===== src/rtl/id_ex_stage.sv =====
// ID/EX pipeline register built as a two-entry skid buffer.
// The main register drives Out_* directly; the skid register catches the one
// bundle that can arrive while the execute stage stalls. In_Ready depends only
// on the state register, so there is no combinational path from Out_Ready.
// Optional build macro: ID_EX_STALL_CNT_EN adds a saturating 16-bit
// Stall_Count output (cycles with Out_Valid=1 and Out_Ready=0, cleared by reset only).
//
// state | meaning
// EMPTY | nothing held, Out_Valid=0, In_Ready=1
// BUSY  | main register holds a bundle, skid empty
// FULL  | main and skid registers both hold bundles, In_Ready=0
module id_ex_stage #(
    parameter int XLEN = 32
) (
    input  logic            Clk,
    input  logic            Rst_n,
    input  logic            Flush,
    input  logic            In_Valid,
    output logic            In_Ready,
    input  logic [XLEN-1:0] In_Rs1_Data,
    input  logic [XLEN-1:0] In_Rs2_Data,
    input  logic [XLEN-1:0] In_Imm,
    input  logic            In_Alu_Src,
    input  logic [3:0]      In_Alu_Op,
    input  logic [4:0]      In_Rd,
    input  logic            In_Reg_Write,
    input  logic            In_Mem_Write,
    output logic            Out_Valid,
    input  logic            Out_Ready,
    output logic [XLEN-1:0] Out_Rs1_Data,
    output logic [XLEN-1:0] Out_Rs2_Data,
    output logic [XLEN-1:0] Out_Imm,
    output logic            Out_Alu_Src,
    output logic [3:0]      Out_Alu_Op,
    output logic [4:0]      Out_Rd,
    output logic            Out_Reg_Write,
    output logic            Out_Mem_Write
`ifdef ID_EX_STALL_CNT_EN
    ,
    output logic [15:0]     Stall_Count
`endif
);

    typedef enum logic [1:0] {
        EMPTY = 2'd0,
        BUSY  = 2'd1,
        FULL  = 2'd2
    } state_t;

    typedef struct packed {
        logic [XLEN-1:0] rs1;
        logic [XLEN-1:0] rs2;
        logic [XLEN-1:0] imm;
        logic            alu_src;
        logic [3:0]      alu_op;
        logic [4:0]      rd;
        logic            reg_write;
        logic            mem_write;
    } bundle_t;

    state_t  state, state_nxt;
    bundle_t main_q, skid_q, in_bundle;
    logic    fire_in, fire_out;
    logic    load_main_in, load_main_skid, load_skid, drain_main;

    assign in_bundle = '{rs1: In_Rs1_Data, rs2: In_Rs2_Data, imm: In_Imm,
                         alu_src: In_Alu_Src, alu_op: In_Alu_Op, rd: In_Rd,
                         reg_write: In_Reg_Write, mem_write: In_Mem_Write};

    assign In_Ready  = (state == EMPTY) || (state == BUSY);
    assign Out_Valid = (state == BUSY) || (state == FULL);
    assign fire_in   = In_Valid && In_Ready;
    assign fire_out  = Out_Valid && Out_Ready;

    // State register; reset and flush both return to EMPTY.
    always_ff @(posedge Clk) begin
        if (!Rst_n || Flush) begin
            state <= EMPTY;
        end else begin
            state <= state_nxt;
        end
    end

    // Next-state decode and register load controls.
    always_comb begin
        state_nxt      = state;
        load_main_in   = 1'b0;
        load_main_skid = 1'b0;
        load_skid      = 1'b0;
        drain_main     = 1'b0;
        unique case (state)
            EMPTY: begin
                if (fire_in) begin
                    state_nxt    = BUSY;
                    load_main_in = 1'b1;
                end
            end
            BUSY: begin
                if (fire_in && fire_out) begin
                    load_main_in = 1'b1;
                end else if (fire_in) begin
                    state_nxt = FULL;
                    load_skid = 1'b1;
                end else if (fire_out) begin
                    state_nxt  = EMPTY;
                    drain_main = 1'b1;
                end
            end
            FULL: begin
                if (fire_out) begin
                    state_nxt      = BUSY;
                    load_main_skid = 1'b1;
                end
            end
            default: state_nxt = EMPTY;
        endcase
    end

    // Main and skid registers; write enables drop whenever the stage empties.
    always_ff @(posedge Clk) begin
        if (!Rst_n) begin
            main_q <= '0;
            skid_q <= '0;
        end else if (Flush) begin
            main_q.reg_write <= 1'b0;
            main_q.mem_write <= 1'b0;
        end else begin
            if (load_main_in) begin
                main_q <= in_bundle;
            end else if (load_main_skid) begin
                main_q <= skid_q;
            end else if (drain_main) begin
                main_q.reg_write <= 1'b0;
                main_q.mem_write <= 1'b0;
            end
            if (load_skid) begin
                skid_q <= in_bundle;
            end
        end
    end

    assign Out_Rs1_Data  = main_q.rs1;
    assign Out_Rs2_Data  = main_q.rs2;
    assign Out_Imm       = main_q.imm;
    assign Out_Alu_Src   = main_q.alu_src;
    assign Out_Alu_Op    = main_q.alu_op;
    assign Out_Rd        = main_q.rd;
    assign Out_Reg_Write = main_q.reg_write;
    assign Out_Mem_Write = main_q.mem_write;

`ifdef ID_EX_STALL_CNT_EN
    logic [15:0] stall_cnt;

    // Saturating count of back-pressured cycles; flush leaves it untouched.
    always_ff @(posedge Clk) begin
        if (!Rst_n) begin
            stall_cnt <= '0;
        end else if (Out_Valid && !Out_Ready && (stall_cnt != 16'hFFFF)) begin
            stall_cnt <= stall_cnt + 16'd1;
        end
    end

    assign Stall_Count = stall_cnt;
`endif

endmodule


===== config.mk =====
export PLATFORM = asap7
export DESIGN_NAME = id_ex_stage
export DESIGN_NICKNAME = d
export VERILOG_FILES = /design/src/rtl/id_ex_stage.sv
export SDC_FILE = /design/constraint.sdc
export NUM_CORES = 1
export LEC_CHECK = 0
export BUFFER_PORTS_ARGS = -buffer_cell BUFx4_ASAP7_75t_R
export CAP_MARGIN = 10
export CORE_MARGIN = 1
export CORE_UTILIZATION = 40
export CORNER = BC
export CTS_CLUSTER_SIZE = 10
export DETAILED_ROUTE_END_ITERATION = 8
export PLACE_DENSITY_LB_ADDON = 0.25
export SETUP_SLACK_MARGIN = 10.0
export SLEW_MARGIN = 0
export SYNTH_ARGS = -nofsm -noshare
export SYNTH_HDL_FRONTEND = slang
export SYNTH_SLANG_ARGS = --single-unit
export TNS_END_PERCENT = 1

===== constraint.sdc =====
# times in ps, capacitances in fF
create_clock -name Clk -period 310 [get_ports Clk]
set_input_delay 31 -clock Clk [delete_from_list [all_inputs] [get_ports Clk]]
set_output_delay 31 -clock Clk [all_outputs]
set_load 3 [all_outputs]

==> metrics.txt <==
crit-path cells=OA211x2 > BUFx24 > BUFx16f > OA21x2 > OAI22x1; Sequential Power Share=roughly half; switching power=roughly 0.56 mW; IO Count=around 220; setup TNS=0 ps; share of the synthesized area in the top cell type=between 40% and 50%; Worst R2R Start=state[1]; maximum clock frequency=about 3600 MHz; Critical Path Stages=5; Die ar.=~420 um2; share of layout cells above drive strength 1=between 50% and 60%; slowest library cell on the worst path=DFFHQNx1; largest net degree at the start of global routing=~210; Worst-Skew Late Latency=~71 ps; first-pass GRT wire length=4.72 mm; clock network power share=approximately a third; sw frac=around a quarter; Least-Margin Pin Slew=~200 ps; Critical Path End=Out_Rs1_Data[11]; Post-synth ARST share=0%; CP Max Fanout=roughly 120; DP HPWL=1.85 mm; Die Wd=roughly 20 um; adder-cell share of the synthesized area=0%; final slew viol count=0; largest stage delay on the critical path=around 50 ps; Initial Util=40.4%; number of vias per cell=between 6 and 7; Seq/Total Area, Yosys=between 40% and 50%; critical path type=flop to flop; slew margin rel.=38.4%; CTS Buf Count=26; Synth Instances=978; final wirelength=~3.0 mm; drt drc=0; Core ar.=338 um2; largest cells by area after synthesis=DFFHQNx1 (47%), NAND2x1 (14%), OAI22x1 (11%); Syn Area/Cell=roughly 0.14 um2; routability cong.=0.558; Max VDD drop=3220 uV; ant diodes=0; combinational power share=~17%; Layout Skew=4.44 ps; final worst path period share=between 80% and 90%; delay-heaviest family, CP=compound AO/OA/AOI/OAI gates; post-synthesis xor/xnor area fraction=0.118%; simple-gate area share of the yosys netlist=between 10% and 20%; Rows=between 60 and 70; vias in the first global route=9781; Netlist cell types=22; RSZ-0062 raised after global routing=no; Startpoint Class=flop; endpoint type of the worst setup path=flop; critical path launch point=state[1]; # clock sinks=218; GR Util All Layers=~8.5%; Commonest cells post-synth=DFFHQNx1 (218), NAND2x1 (215), INVx1 (115); Die Ht=roughly 20 um; # port buffers=approximately 220; H-tree Lvls=1; synthesized area=136 um2; status=finished clean; most numerous cell in the Yosys netlist=DFFHQNx1; clock root buffer=BUFx4; post-route ant nets=0; total gr overflow=0; WL/cell=between 1.5 and 2 um; synth warn=1; Worst R2R Path Depth=5; Tmin final=roughly 280 ps; synthesis-to-layout area growth=33.5%; Clock transition at path regs=between 10 and 15 ps; Data arrival, critical path=approximately 330 ps; largest family of logic cells by synthesized area=compound AO/OA/AOI/OAI gates; Pwr per Cell Area=about 13000 mW/mm2; synthesized flop and latch total=about 220; via count=roughly 10000; Cell Int Power=roughly 1.7 mW; CP required=367 ps; Max-cap violations=0; Mapped Nets=~1100; NumNets Final=approximately 1500; Pleak=between 100 and 150 nW; reg2reg end=Out_Rs1_Data[11]; leading area contributor after synthesis=DFFHQNx1; reg2reg setup slack=~34 ps; top_reg_cell synth=DFFHQNx1; Fin. Hold Viols=0; post-synthesis compound-gate area fraction=~30%; Max Buffers Root-to-Sink=3; Final Setup Violations=0; TritonCTS clock tree=built; Buf/Inv on CP=2; initial DRC count=216; TritonRoute pass-1 iters=4; total power=around 2.3 mW; worst min path class=input pin to flop
-- stage by stage --
stage	std cells	setup slack [ps]	hold slack [ps]	utilization (%)	area (um2)
5_1_grt	1553	36.8	0.0255	53.9	182
3_3_place_gp	1274	77.6	35.2	47.0	159
3_5_place_dp	1274	74.9	35.3	47.0	159
2_1_floorplan	978	88.8	34.3	-	136
6_report	1553	34.1	4.13	53.9	182
4_1_cts	1528	72.4	0.155	53.3	180
-- power by group through the flow --
| stage | Sequential (mW) | Combinational (mW) | Clock [mW] |
|---|---|---|---|
| finish | 1.12 | 0.388 | 0.782 |
| global route | 1.12 | 0.404 | 0.829 |
| CTS | 1.12 | 0.379 | 0.794 |
| detailed placement | 1.16 | 0.317 | 0 |
| global placement | 1.16 | 0.316 | 0 |
| floorplan | 1.15 | 0.217 | 0 |
-- cells in the final DEF (no fill, tap or decap), drive strengths merged --
| cell type | n |
|---|---|
| BUF | 523 |
| DFFHQN | 218 |
| NAND2 | 215 |
| INV | 115 |
| OA211 | 111 |
| OA21 | 107 |
| OAI22 | 106 |
| AND2 | 4 |
| AO21 | 4 |
| OAI21 | 3 |
| OR3 | 2 |
| AND3 | 2 |
| XOR2 | 1 |
| AO22 | 1 |
| OR2 | 1 |
| OR4 | 1 |
| NOR2 | 1 |
| AO32 | 1 |
| AOI221 | 1 |
-- cells by family (layout without fill, tap and decap cells) --
kind of cell           count (synthesis)  in the layout
XOR/XNOR                               1              1
AND/OR/NAND/NOR                      226            226
buffers and inverters                199            638
flip-flops                           218            218
AO/OA/AOI/OAI                        334            334
-- routing by layer --
metal / GRT usage, % / vias to the layer above / wire length [um]
M7: 0 / - / 0
M6: 0 / 0 / 0
M5: 2.26 / 0 / 136
M4: 2.76 / 153 / 269
M3: 16.7 / 480 / 1400
M2: 19.7 / 5515 / 1210
M1: - / 4165 / -
-- worst reg2reg max path, stage delays in order, from the launching register on --
cell and delay (ps):
DFFHQNx1 50, OA211x2 42, BUFx24 25, BUFx16f 74, OA21x2 61, OAI22x1 10
-- sequential cells by signal, indices dropped and copies added, names as in the netlist --
| register | count |
|---|---|
| state | 2 |
| Out_Mem_Write | 1 |
| Out_Alu_Src | 1 |
| Out_Rs2_Data | 32 |
| skid_q | 108 |
| Out_Imm | 32 |
| Out_Alu_Op | 4 |
| Out_Reg_Write | 1 |
| Out_Rd | 5 |
| Out_Rs1_Data | 32 |
-- cell type report --
cell class	instances	area, um2
Clock buffer	36	5.29
Tap cell	136	3.97
Multi-Input combinational cell	561	60.5
Inverter	115	5.03
Fill cell	1678	156
Timing Repair Buffer	487	43.9
Sequential cell	218	63.6
-- how the worst min path moves through the flow --
stage / startpoint / cells past startpoint / slack (ps) / end
detailed placement: Out_Imm[18] / 1 / 35 / Out_Imm[18]
CTS: In_Rs2_Data[19] / 5 / 0.2 / Out_Rs2_Data[19]
finish: In_Imm[13] / 5 / 4 / Out_Imm[13]
floorplan: Out_Imm[20] / 1 / 34 / Out_Imm[20]
global route: In_Rs1_Data[6] / 5 / 0.03 / Out_Rs1_Data[6]
global placement: Out_Imm[22] / 1 / 35 / Out_Imm[22]
-- repair_timing --
action / CTS / global route
gates resized for setup: 0 / 0
setup buffers: 0 / 0
hold buffers: 218 / 23
endpoints found under the hold margin: 217 / 23
endpoints found under the setup margin: 0 / 28
Power figures use the tool's default switching activity.
